==> config.mk <==
export PLATFORM = ihp-sg13g2
export DESIGN_NAME = wb_arb2
export DESIGN_NICKNAME = d
export VERILOG_FILES = /design/src/rtl/wb_arb2.sv
export SDC_FILE = /design/constraint.sdc
export NUM_CORES = 1
export LEC_CHECK = 0
export BUFFER_PORTS_ARGS = -buffer_cell sg13g2_buf_4
export CAP_MARGIN = 20
export CORE_MARGIN = 35
export CORE_UTILIZATION = 36
export CTS_CLUSTER_SIZE = 7
export DETAILED_ROUTE_END_ITERATION = 8
export PLACE_DENSITY_LB_ADDON = 0.25
export SYNTH_ARGS = -nofsm -noshare
export SYNTH_HDL_FRONTEND = slang
export SYNTH_SLANG_ARGS = --single-unit
==> constraint.sdc <==
create_clock -name clk_i -period 1.7 [get_ports clk_i]
set_clock_uncertainty 0.15 [all_clocks]
set_input_delay 0.34 -clock clk_i [delete_from_list [all_inputs] [get_ports clk_i]]
set_output_delay 0.34 -clock clk_i [all_outputs]
set_load 0.05 [all_outputs]
==> src/rtl/wb_arb2.sv <==
// Two-master Wishbone arbiter with round-robin grant and a per-transfer
// acknowledge timeout that aborts a stalled owner with a one-cycle error pulse.
module wb_arb2 #(
   parameter int unsigned TIMEOUT = 16
) (
   input  logic        clk_i,
   input  logic        rst_n_i,
   // master 0
   input  logic        m0_cyc_i,
   input  logic        m0_stb_i,
   input  logic        m0_we_i,
   input  logic [31:0] m0_adr_i,
   input  logic [3:0]  m0_sel_i,
   input  logic [31:0] m0_dat_i,
   output logic [31:0] m0_dat_o,
   output logic        m0_ack_o,
   output logic        m0_err_o,
   // master 1
   input  logic        m1_cyc_i,
   input  logic        m1_stb_i,
   input  logic        m1_we_i,
   input  logic [31:0] m1_adr_i,
   input  logic [3:0]  m1_sel_i,
   input  logic [31:0] m1_dat_i,
   output logic [31:0] m1_dat_o,
   output logic        m1_ack_o,
   output logic        m1_err_o,
   // shared slave
   output logic        s_cyc_o,
   output logic        s_stb_o,
   output logic        s_we_o,
   output logic [31:0] s_adr_o,
   output logic [3:0]  s_sel_o,
   output logic [31:0] s_dat_o,
   input  logic [31:0] s_dat_i,
   input  logic        s_ack_i,
   // grant
   output logic [1:0]  gnt_o
);

   localparam logic [1:0] ST_IDLE  = 2'd0;
   localparam logic [1:0] ST_BUSY  = 2'd1;
   localparam logic [1:0] ST_ABORT = 2'd2;

   localparam logic [7:0] WAIT_LAST = 8'(TIMEOUT - 1);

   logic [1:0]  r_state;
   logic        r_owner;
   logic        r_last_owner;
   logic [7:0]  r_wait_cnt;

   logic        w_busy;
   logic        w_granted;
   logic        w_own_cyc;
   logic        w_own_stb;
   logic        w_own_we;
   logic [31:0] w_own_adr;
   logic [3:0]  w_own_sel;
   logic [31:0] w_own_dat;
   logic        w_stalled;
   logic        w_timeout;
   logic        w_any_req;
   logic        w_pick_m1;

   assign w_busy    = (r_state == ST_BUSY);
   assign w_granted = (r_state == ST_BUSY) || (r_state == ST_ABORT);

   assign w_own_cyc = r_owner ? m1_cyc_i : m0_cyc_i;
   assign w_own_stb = r_owner ? m1_stb_i : m0_stb_i;
   assign w_own_we  = r_owner ? m1_we_i  : m0_we_i;
   assign w_own_adr = r_owner ? m1_adr_i : m0_adr_i;
   assign w_own_sel = r_owner ? m1_sel_i : m0_sel_i;
   assign w_own_dat = r_owner ? m1_dat_i : m0_dat_i;

   // An acknowledge in the threshold cycle completes the transfer, so ack wins.
   assign w_stalled = w_busy && w_own_stb && !s_ack_i;
   assign w_timeout = w_stalled && (r_wait_cnt == WAIT_LAST);

   // Round robin: on contention the master that did not own the bus last wins.
   assign w_any_req = m0_cyc_i || m1_cyc_i;
   assign w_pick_m1 = m1_cyc_i && (!m0_cyc_i || !r_last_owner);

   // NOTE: sequential state uses non-blocking assignments so every register
   // samples the pre-edge values; blocking here would create order-dependent races.
   always_ff @(posedge clk_i or negedge rst_n_i) begin
      if (!rst_n_i) begin
         r_state      <= ST_IDLE;
         r_owner      <= 1'b0;
         r_last_owner <= 1'b1;
      end else begin
         case (r_state)
            ST_IDLE: begin
               if (w_any_req) begin
                  r_owner <= w_pick_m1;
                  r_state <= ST_BUSY;
               end
            end
            ST_BUSY: begin
               if (!w_own_cyc) begin
                  r_state      <= ST_IDLE;
                  r_last_owner <= r_owner;
               end else if (w_timeout) begin
                  r_state <= ST_ABORT;
               end
            end
            ST_ABORT: begin
               if (!w_own_cyc) begin
                  r_state      <= ST_IDLE;
                  r_last_owner <= r_owner;
               end
            end
            default: r_state <= ST_IDLE;
         endcase
      end
   end

   // Counts consecutive strobed, unacknowledged BUSY cycles; anything else clears it.
   always_ff @(posedge clk_i or negedge rst_n_i) begin
      if (!rst_n_i) begin
         r_wait_cnt <= 8'd0;
      end else if (w_stalled) begin
         r_wait_cnt <= r_wait_cnt + 8'd1;
      end else begin
         r_wait_cnt <= 8'd0;
      end
   end

   // NOTE: every output gets a default before the case split, so no path
   // through this block leaves a value unassigned and no latch is inferred.
   always_comb begin
      gnt_o    = 2'b00;
      s_cyc_o  = 1'b0;
      s_stb_o  = 1'b0;
      s_we_o   = 1'b0;
      s_adr_o  = 32'd0;
      s_sel_o  = 4'd0;
      s_dat_o  = 32'd0;
      m0_ack_o = 1'b0;
      m0_err_o = 1'b0;
      m0_dat_o = 32'd0;
      m1_ack_o = 1'b0;
      m1_err_o = 1'b0;
      m1_dat_o = 32'd0;

      if (w_granted) begin
         gnt_o = r_owner ? 2'b10 : 2'b01;
      end

      if (w_busy) begin
         s_cyc_o = w_own_cyc;
         s_stb_o = w_own_stb;
         s_we_o  = w_own_we;
         s_adr_o = w_own_adr;
         s_sel_o = w_own_sel;
         s_dat_o = w_own_dat;
         if (r_owner) begin
            m1_ack_o = s_ack_i;
            m1_err_o = w_timeout;
            m1_dat_o = s_dat_i;
         end else begin
            m0_ack_o = s_ack_i;
            m0_err_o = w_timeout;
            m0_dat_o = s_dat_i;
         end
      end
   end

endmodule

After elaboration in Yosys (flattened, before gate mapping)
Index checks and enable logic that the tools add are counted.
{"block": "op_classes", "addsub": 1, "muxes": 32, "bitwise": 1, "n_eq_ne": 6, "reduce_logical": 15}
{"operator": "32-bit 2-to-1 mux", "n": 8}
{"operator": "1-bit 2-to-1 mux", "n": 14}
{"operator": "2-bit 2-to-1 mux", "n": 6}
{"operator": "8-bit by 1-bit adder with 8-bit output, second input constant", "n": 1}
{"operator": "8-bit by 4-bit == test with 1-bit output, second input constant", "n": 1}
{"operator": "4-bit 2-to-1 mux", "n": 2}
{"operator": "8-bit 2-to-1 mux", "n": 1}
{"operator": "2-bit one-hot mux with 3 select lines", "n": 1}
{"operator": "1-bit logical AND", "n": 4}
{"operator": "2-bit != test, second input constant", "n": 2}
{"operator": "2-bit AND reduction", "n": 2}
{"operator": "1-bit zero test", "n": 3}
{"operator": "1-bit logical OR", "n": 3}
{"operator": "3-bit by 2-bit != test with 1-bit output, second input constant", "n": 1}
{"operator": "3-bit AND reduction", "n": 1}
{"operator": "2-bit by 1-bit == test with 1-bit output, second input constant", "n": 1}
{"operator": "2-bit == test, second input constant", "n": 1}
{"operator": "2-bit zero test", "n": 1}
{"operator": "2-bit OR reduction", "n": 1}
{"operator": "1-bit NOT", "n": 1}
{"block": "word_totals", "input_bits": 177, "output_inout_bits": 141, "wordCells": 59, "regBits": 12}

Longest topological paths before layout
Gate-level depths: netlist of run 1.
{"block": "logic_depth", "depth_word": 7, "ltp_mapped": 7, "ltp_nobuf": 4}

Least setup slack after synthesis of run 1
OpenSTA, ideal clock, no wires.
{"block": "synth_timing", "kind": "input port to output port", "startpoint": "input port m0_stb_i", "endpoint": "output port m0_err_o", "t_arrival_ns": 1.087, "setup_slack_ns": 0.123, "cell_stages": 5, "path_cell_list": "mux2_1 -> nand3b_1 -> buf_4 -> or2_1 -> nor2_1"}
{"block": "synth_between", "elab_chain_cells": 6}
{"item": "start: declaration", "line": "10", "source": "input logic m0_stb_i,"}
{"item": "1-bit 2-to-1 mux", "line": "69", "source": "assign w_own_stb = r_owner ? m1_stb_i : m0_stb_i;"}
{"item": "1-bit logical AND (2 in series)", "line": "76", "source": "assign w_stalled = w_busy && w_own_stb && !s_ack_i;"}
{"item": "1-bit logical AND", "line": "77", "source": "assign w_timeout = w_stalled && (r_wait_cnt == WAIT_LAST);"}
{"item": "1-bit 2-to-1 mux", "line": "156", "source": "if (r_owner) begin"}
{"item": "1-bit 2-to-1 mux", "line": "149", "source": "if (w_busy) begin"}
{"item": "end: declaration", "line": "17", "source": "output logic m0_err_o,"}
Every way passes these cells.

Worst setup path after layout of run 1
{"block": "layout_timing", "startpoint": "register r_state[0]", "endpoint": "output port s_adr_o[0]"}
{"block": "layout_between", "elab_chain_cells": 2}
{"item": "start: declaration", "line": "47", "source": "logic [1:0] r_state;"}
{"item": "start signal: assignment", "line": "87", "source": "r_state <= ST_IDLE;"}
{"item": "start signal: assignment", "line": "95", "source": "r_state <= ST_BUSY;"}
{"item": "start signal: assignment", "line": "100", "source": "r_state <= ST_IDLE;"}
{"item": "2-bit by 1-bit == test with 1-bit output", "line": "65", "source": "assign w_busy = (r_state == ST_BUSY);"}
{"item": "32-bit 2-to-1 mux", "line": "149"}
{"item": "end: declaration", "line": "32", "source": "output logic [31:0] s_adr_o,"}
Every way passes these cells.

==> flow_metrics.py, run 1 <==
metrics = {
    "status": {
        "status": "finished with violations",
        "violations": "setup timing",
    },
    "grt": {
        "overflow": 0,
        "grt_max_degree": 9,
        "antenna_found_initial": 0,
        "gr-usage-all-layers": 0.119,
        "grt_pass1_wl_mm": 34.3,
        "grt_pass1_vias": 3315,
    },
    "yosys": {
        "syn_inst": 295,
        "synth-seq-cells": 12,
        "yosysSeqAreaShare": 0.171,
        "syn-cell-area_sq_mm": 0.00343,
        "synth_common_cells": "inv_1 (73), and2_1 (71), a22oi_1 (69)",
        "synth_area_per_cell_sq_um": 11.6,
        "synth_cell_types": 24,
        "netlist_top_cells_area": "a22oi_1 (22%), and2_1 (19%), dfrbpq_1 (17%)",
        "synth_most_common_cell": "inv_1",
        "synth_top_area_share": 0.218,
        "synth_nets": 472,
        "ys_warn_count": 1,
        "yosysTopAreaCell": "a22oi_1",
        "ys.flop_type": "dfrbpq_1",
    },
    "power": {
        "leakagePower_nw": 192,
        "vdd_drop_max_mv": 19.5,
        "pwr_density_cell_mw_per_mm2": 835,
        "p_total_mw": 7.34,
    },
    "worst_setup_path": {
        "critPathTopFamily": "buffers and inverters",
        "critPathSlowestCell": "dfrbpq_2",
        "arrival_ns": 1.28,
        "worst-path-max-fanout": 8,
        "path_buf_inv": 4,
        "critPathMaxStageDelay_ns": 0.23,
        "path_cells": "nor2b_2, and2_2, buf_2, buf_4, a22oi_1, inv_2, buf_8",
        "worstSetupPathType": "flop to output pin",
        "endpoint_kind": "output pin",
        "cp-start-kind": "flop",
        "required_ns": 1.21,
    },
    "route": {
        "num_vias": 4154,
        "wl_metal3_mm": 13.4,
        "drtAntennaViolNets": 0,
        "routed_wl_mm": 31.9,
        "wl_per_cell_um": 50.0,
        "drt_iter0_markers": 434,
        "drc_errors": 0,
        "drt-pass1-iter-count": 5,
        "viasPerCell": 6.51,
        "wl_metal4_mm": 3.21,
        "wirelength_metal2_mm": 15.3,
    },
    "clock_tree": {
        "cts_buffers": 3,
        "cts_tree": "built",
        "cts_max_level": 1,
        "clk_pin_slew_ns": 0.04,
        "clockBufferDepth": 2,
        "cts_sinks": 12,
        "ctsRootBufferMaster": "buf_4",
        "clk_latency_ns": 0.17,
        "hold_buffers": 0,
    },
    "sta": {
        "tightestPinTransition_ns": 0.283,
        "hold_slack_ns": 0.193,
        "hold_viol": 0,
        "drv_fanout": 0,
        "fmax_mhz": 566,
        "rsz0062_at_grt": "yes",
        "slew_violations": 0,
        "setup_violations": 50,
        "relSlewSlack": 0.887,
        "fin_crit_sh": 1.04,
        "finalCriticalPeriod_ns": 1.77,
        "setup_slack_ns": -0.0658,
    },
    "job": {
        "cap_violations": 0,
    },
    "die": {
        "die_w_um": 168,
        "rows": 25,
        "n_tap_cell": 0,
        "fp.dieH_um": 168,
        "start_util": 0.373,
        "core-area_sq_mm": 0.00921,
        "ios": 318,
        "dieArea_sq_mm": 0.0281,
    },
    "cells_and_area": {
        "antennaDiodeCount": 0,
        "syn_to_final_growth_pct": 156,
        "design_area_sq_mm": 0.00880,
        "drive_gt1_frac": 0.572,
        "finalNetCount": 817,
        "fin_cells": 638,
    },
    "placed_design": {
        "placed_cell_area_sq_mm": 0.00778,
        "gp_congestion": 0.668,
        "post-dp-hpwl_mm": 24.5,
        "dp.cells": 627,
        "portBuffers": 317,
        "pre_cts_ws_ns": 0.00670,
    },
    "worst_hold_path": {
        "hp-class": "flop to flop",
    },
}
## cell usage in the layout (no fill, tap or decap), types with 9 or more instances in the layout
cell	synthesis	routed
nor2_1	13	13
buf_2	4	9
buf_4	1	269
a22oi_1	69	69
inv_1	73	69
buf_8	18	76
dfrbpq_1	12	11
and2_1	71	69
buf_1	0	13
## final cells by class
cell class	count	area [sq um]
Inverter	73	405
Multi-Input combinational cell	185	1890
Fill cell	149	410
Sequential cell	12	590
Clock buffer	3	43.5
Timing Repair Buffer	365	5880
## registers in the layout (all words and copies together) (netlist names)
register / flops
r_wait_cnt: 8
r_last_owner: 1
r_state: 2
r_owner: 1
## where the power goes
part           switching [mW]  internal (mW)
sequential             0.0331          0.441
clock                  0.0604         0.0650
combinational            3.89           2.86
## logic make-up (layout without fill, tap and decap cells)
kind of cell / after synthesis / count (layout) / share of synthesized area
AO/OA/AOI/OAI: 77 / 77 / 0.240
buffers and inverters: 98 / 441 / 0.281
AND/OR/NAND/NOR: 96 / 96 / 0.252
multiplexers: 4 / 4 / 0.0212
XOR/XNOR: 8 / 8 / 0.0339
flip-flops: 12 / 12 / 0.171
## worst min-delay path: stages (launching register included)
cell and delay (ns):
dfrbpq_1 0.20, o21ai_1 0.05, o21ai_1 0.06
## path summary, 6_finish.rpt
| path | from | end | slack [ns] | depth (start not counted) |
|---|---|---|---|---|
| setup reg to reg | r_state[0] | r_state[0] | 0.23 | 7 |
| hold / removal | r_last_owner | r_last_owner | 0.19 | 2 |
| min in group asynchronous | rst_n_i | r_wait_cnt[0] | 0.21 | 1 |
| setup / recovery | r_state[0] | s_adr_o[0] | -0.07 | 7 |
| hold reg to reg | r_last_owner | r_last_owner | 0.19 | 2 |
| max in group asynchronous | rst_n_i | r_wait_cnt[5] | 0.89 | 2 |
## metal layers
layer | up-vias | part of all wire | GRT usage
Metal5 | - | 0.0018 | 0
Metal4 | 8 | 0.10 | 0.00185
Metal3 | 386 | 0.42 | 0.190
Metal2 | 2097 | 0.48 | 0.294
Metal1 | 1663 | - | -
## repair_timing
action	CTS	global route
resized for setup	25	106
endpoints found under the setup margin	111	99
endpoints found under the hold margin	0	0
setup buffers	1	8
pin swaps	1	30
cloned	0	0
## stage by stage
stage | TNS (ns) | utilization
final | -1.20 | 0.955
after global routing | -5.39 | 0.955
after CTS | -0.0153 | 0.858
after detailed placement | 0 | 0.845
after global placement | 0 | 0.845
after floorplan | 0 | -
No activity file was read; power rests on OpenSTA's default activity.
==> run 2, diff against run 1 <==
ABC_AREA = 1   (was not set)
CORE_UTILIZATION = 37   (was 36)
clock period = 2.2 ns   (was 1.7 ns; I/O delays follow)
==> run 2 against run 1 <==
The run now ends clean. Non-clock buffer count shrank 7. Register-to-register slack better by 0.79 ns. Die area rose by 1.2%. Sequential share of layout area grew 0.37 points. Final cell count grew 17%.
==> flow_metrics.py, run 2 <==
metrics = {
    "sta": {
        "hold_slack_ns": 0.167,
        "setup_slack_ns": 0.190,
        "slew_violations": 0,
        "relSlewSlack": 0.913,
        "fmax_mhz": 497,
        "finalCriticalPeriod_ns": 2.01,
        "setup-tns-final_ns": 0,
        "fin_crit_sh": 0.914,
        "hold_viol": 0,
        "setup_violations": 0,
        "drv_fanout": 0,
        "rsz0062_at_grt": "no",
        "tightestPinTransition_ns": 0.217,
    },
    "grt": {
        "gr-usage-all-layers": 0.124,
        "grt_pass1_vias": 3643,
        "grt_max_degree": 9,
        "antenna_found_initial": 0,
        "overflow": 0,
        "grt_pass1_wl_mm": 36.0,
    },
    "power": {
        "vdd_drop_max_mv": 6.32,
        "leakagePower_nw": 175,
        "p_total_mw": 4.47,
        "pwr_density_cell_mw_per_mm2": 538,
    },
    "die": {
        "rows": 25,
        "dieArea_sq_mm": 0.0284,
        "core-area_sq_mm": 0.00930,
        "n_tap_cell": 0,
        "start_util": 0.387,
        "ios": 318,
        "fp.dieH_um": 169,
        "die_w_um": 169,
    },
    "yosys": {
        "yosysSeqAreaShare": 0.163,
        "ys_warn_count": 1,
        "synth_area_per_cell_sq_um": 8.76,
        "synthXorXnorAreaFrac": 0,
        "ys.flop_type": "dfrbpq_1",
        "synth_simple_gate_area_frac": 0.414,
        "yosysTopAreaCell": "o21ai_1",
        "syn_inst": 411,
        "synth_most_common_cell": "inv_1",
        "synth_nets": 588,
        "synth_cell_types": 22,
        "synth_common_cells": "inv_1 (110), nor2_1 (83), nand2_1 (76)",
        "synthMuxAreaShare": 0,
        "synth-seq-cells": 12,
        "netlist_top_cells_area": "o21ai_1 (18%), nor2_1 (17%), inv_1 (17%)",
        "synth_top_area_share": 0.184,
        "synth_comb_area_leader": "simple AND/OR/NAND/NOR gates",
        "synth-compound-area-share": 0.184,
        "syn-cell-area_sq_mm": 0.00360,
    },
    "worst_hold_path": {
        "hold_path_depth": 2,
        "hp-class": "flop to flop",
    },
    "worst_setup_path": {
        "rrSetupSlack_ns": 1.02,
        "path_cells": "nand3_1, buf_1, buf_1, buf_1, o21ai_1, buf_4",
        "r2r_cells": 7,
        "path_depth": 6,
        "arrival_ns": 1.42,
        "cp-start-kind": "flop",
        "critPathSlowestCell": "dfrbpq_1",
        "worstSetupPathType": "flop to output pin",
        "crit_path_frequent_cell": "buf_1",
        "critPathMaxStageDelay_ns": 0.28,
        "path_buf_inv": 4,
        "endpoint_kind": "output pin",
        "required_ns": 1.61,
        "worst-path-max-fanout": 8,
        "critPathTopFamily": "buffers and inverters",
    },
    "cells_and_area": {
        "layout_commonest_cell": "buf_4",
        "largest-register": "r_wait_cnt",
        "design_area_sq_mm": 0.00831,
        "reg_top3": "r_wait_cnt: 8 flops, r_state: 2 flops",
        "register_area_sq_um": 588,
        "antennaDiodeCount": 0,
        "finalNetCount": 928,
        "final_util": 0.894,
        "final_cell_mix": "buf_4 (320), inv_1 (110), nor2_1 (83)",
        "nFillCells": 313,
        "drive_gt1_frac": 0.449,
        "multi_input_area_sq_mm": 0.00215,
        "fin_cells": 749,
        "syn_to_final_growth_pct": 131,
        "largest_register_ffs": 8,
    },
    "route": {
        "drt_iter0_markers": 374,
        "drtAntennaViolNets": 0,
        "drt-pass1-iter-count": 5,
        "routed_wl_mm": 27.2,
        "viasPerCell": 5.17,
        "num_vias": 3869,
        "drc_errors": 0,
        "wl_per_cell_um": 36.3,
    },
    "clock_tree": {
        "cts_buffers": 3,
        "cts_setup_buffers": 0,
        "cts_max_level": 1,
        "clockBufferDepth": 2,
        "ctsRootBufferMaster": "buf_4",
        "hold_buffers": 0,
        "cts_resized": 0,
        "clk_pin_slew_ns": 0.04,
        "clk_latency_ns": 0.17,
        "cts_tree": "built",
        "cts_sinks": 12,
    },
    "placed_design": {
        "gp_congestion": 0.690,
        "pre_cts_ws_ns": 0.326,
        "post-dp-hpwl_mm": 25.7,
        "placed_cell_area_sq_mm": 0.00824,
        "dp.cells": 743,
        "portBuffers": 317,
    },
    "job": {
        "cap_violations": 0,
    },
    "status": {
        "status": "finished clean",
    },
}
## run 2: metal layers
layer / routed length, um / vias up / track usage
Metal5: 13 / - / 0
Metal4: 1440 / 4 / 0.00447
Metal3: 12700 / 183 / 0.205
Metal2: 13000 / 1795 / 0.296
Metal1: - / 1887 / -
## run 2: kinds of logic (layout without fill, tap and decap cells)
logic type | count (synthesis) | in the layout
flops | 12 | 12
buf+inv | 136 | 474
compound gates | 73 | 73
simple gates | 190 | 190
## run 2: final timing paths
path / end / from
hold reg to reg: r_wait_cnt[4] / r_wait_cnt[4]
setup reg to reg: r_state[0] / r_wait_cnt[0]
min in group asynchronous: r_wait_cnt[5] / rst_n_i
max in group asynchronous: r_wait_cnt[3] / rst_n_i
hold / removal: r_wait_cnt[4] / r_wait_cnt[4]
setup / recovery: s_adr_o[19] / r_owner
## run 2: where the power goes
part | switching [mW] | internal [mW]
Combinational | 2.70 | 1.31
Clock | 0.0429 | 0.0501
Sequential | 0.0251 | 0.341
## run 2: area by class of cell
cell class / instances / share of cell area
Timing Repair Buffer: 358 / 0.590
Multi-Input combinational cell: 263 / 0.259
Inverter: 113 / 0.0751
Sequential cell: 12 / 0.0707
Clock buffer: 3 / 0.00524
## run 2: worst min-delay path, stage by stage (launching register included)
cell and delay [ns]:
dfrbpq_1 0.18, nor2_1 0.07, nor3_1 0.04
==> run 3, diff against run 2 <==
CORE_UTILIZATION = 34   (was 37)
clock period = 2.1 ns   (was 2.2 ns; I/O delays follow)
==> run 3 against run 2 <==
Non-clock buffer count is 6 lower. Critical path depth is 1 higher. First-iteration DRC count is 16% lower. Critical endpoint is now s_adr_o[3]. Power is 4.5% higher. Worst setup slack worse by 0.076 ns.
==> flow_metrics.py, run 3 (same netlist as run 2, synthesis figures left out) <==
metrics = {
    "route": {
        "viasPerCell": 4.95,
        "drc_errors": 0,
        "num_vias": 3677,
        "wl_per_cell_um": 36.2,
        "drtAntennaViolNets": 0,
        "drt_iter0_markers": 313,
        "drt-pass1-iter-count": 4,
        "routed_wl_mm": 26.9,
    },
    "cells_and_area": {
        "reg_top3": "r_wait_cnt: 8 flops, r_state: 2 flops",
        "drive_gt1_frac": 0.451,
        "final_util": 0.819,
        "layout_commonest_cell": "buf_4",
        "largest-register": "r_wait_cnt",
        "syn_to_final_growth_pct": 129,
        "finalNetCount": 922,
        "largest_register_ffs": 8,
        "antennaDiodeCount": 0,
        "final_cell_mix": "buf_4 (320), inv_1 (110), nor2_1 (83)",
    },
    "power": {
        "pwr_density_cell_mw_per_mm2": 565,
        "leakagePower_nw": 211,
        "vdd_drop_max_mv": 7.10,
        "p_total_mw": 4.67,
    },
    "die": {
        "ios": 318,
        "n_tap_cell": 0,
        "rows": 26,
        "fp.dieH_um": 173,
        "dieArea_sq_mm": 0.0299,
        "core-area_sq_mm": 0.0101,
        "start_util": 0.357,
        "die_w_um": 173,
    },
    "worst_setup_path": {
        "critPathSlowestCell": "dfrbpq_1",
        "cp-start-kind": "flop",
        "worst-path-max-fanout": 8,
        "crit_path_frequent_cell": "buf_1",
        "path_cells": "nand2_2, nor2_2, buf_1, buf_1, nand2_1, o21ai_1, buf_4",
        "arrival_ns": 1.42,
        "path_buf_inv": 3,
        "endpoint_kind": "output pin",
        "critPathMaxStageDelay_ns": 0.22,
        "required_ns": 1.53,
        "critPathTopFamily": "buffers and inverters",
        "worstSetupPathType": "flop to output pin",
    },
    "sta": {
        "hold_viol": 0,
        "slew_violations": 0,
        "tightestPinTransition_ns": 0.218,
        "setup_violations": 0,
        "rsz0062_at_grt": "no",
        "fmax_mhz": 503,
        "relSlewSlack": 0.913,
        "drv_fanout": 0,
        "setup_slack_ns": 0.113,
        "setup-tns-final_ns": 0,
        "finalCriticalPeriod_ns": 1.99,
        "fin_crit_sh": 0.946,
    },
    "clock_tree": {
        "clk_latency_ns": 0.17,
        "cts_buffers": 3,
        "clk_pin_slew_ns": 0.05,
        "cts_sinks": 12,
        "cts_max_level": 1,
        "cts_tree": "built",
        "ctsRootBufferMaster": "buf_4",
        "clockBufferDepth": 2,
    },
    "grt": {
        "gr-usage-all-layers": 0.115,
        "grt_max_degree": 9,
        "grt_pass1_wl_mm": 35.9,
        "antenna_found_initial": 0,
        "overflow": 0,
        "grt_pass1_vias": 3682,
    },
    "placed_design": {
        "pre_cts_ws_ns": 0.308,
        "post-dp-hpwl_mm": 25.5,
        "gp_congestion": 0.678,
        "portBuffers": 317,
    },
    "worst_hold_path": {
        "hp-class": "flop to flop",
    },
    "status": {
        "status": "finished clean",
    },
    "job": {
        "cap_violations": 0,
    },
}
-- run 3: cell count changes in the layout (fill, tap and decap cells not counted) --
| cell | previous run | this run |
|---|---|---|
| buf_2 | 2 | 1 |
| buf_1 | 39 | 34 |
-- run 3: worst register-to-register path, delay by kind of cell (launching register included) --
family / cells / stage delay (ns)
flip-flops: 1 / 0.26
buffers and inverters: 1 / 0.10
AND/OR/NAND/NOR: 6 / 0.52
-- run 3: what timing repair did --
action	4_1_cts	5_1_grt
setup buffers	0	0
resized for setup	0	1
setup endpoints to repair	0	3
hold buffers	0	0
-- run 3: layer usage --
layer	wire length, um	track usage	vias to the layer above
Metal3	12100	0.184	123
Metal5	0	0	-
Metal2	13800	0.283	1682
Metal4	1010	0.00244	0
Metal1	-	-	1872
-- run 3: area by class of cell --
cell class                      instances  area (sq um)
Clock buffer                            3          43.5
Fill cell                             451          1830
Inverter                              113           624
Multi-Input combinational cell        263          2150
Sequential cell                        12           588
Timing Repair Buffer                  352          4860
-- run 3: stage by stage --
stage                     hold slack, ns  instance area, sq um  instances
after floorplan                    0.116                  3600        411
after global placement             0.136                  8220        740
after detailed placement           0.139                  8220        740
after CTS                          0.152                  8260        743
after global routing               0.171                  8260        743
final                              0.146                  8260        743
-- run 3: power by group --
group,switching (mW),total (mW),internal [mW]
clock network,0.0462,0.0988,0.0526
registers,0.0270,0.384,0.357
logic,2.83,4.18,1.35
-- run 3: path summary, 6_finish.rpt --
check | startpoint | end | slack, ns | depth (start not counted)
max | r_state[0] | s_adr_o[3] | 0.11 | 7
min | r_last_owner | r_last_owner | 0.15 | 2
max reg2reg | r_owner | r_state[1] | 0.97 | 7
min reg2reg | r_last_owner | r_last_owner | 0.15 | 2
max in group asynchronous | rst_n_i | r_wait_cnt[4] | 1.21 | 2
min in group asynchronous | rst_n_i | r_last_owner | 0.30 | 1
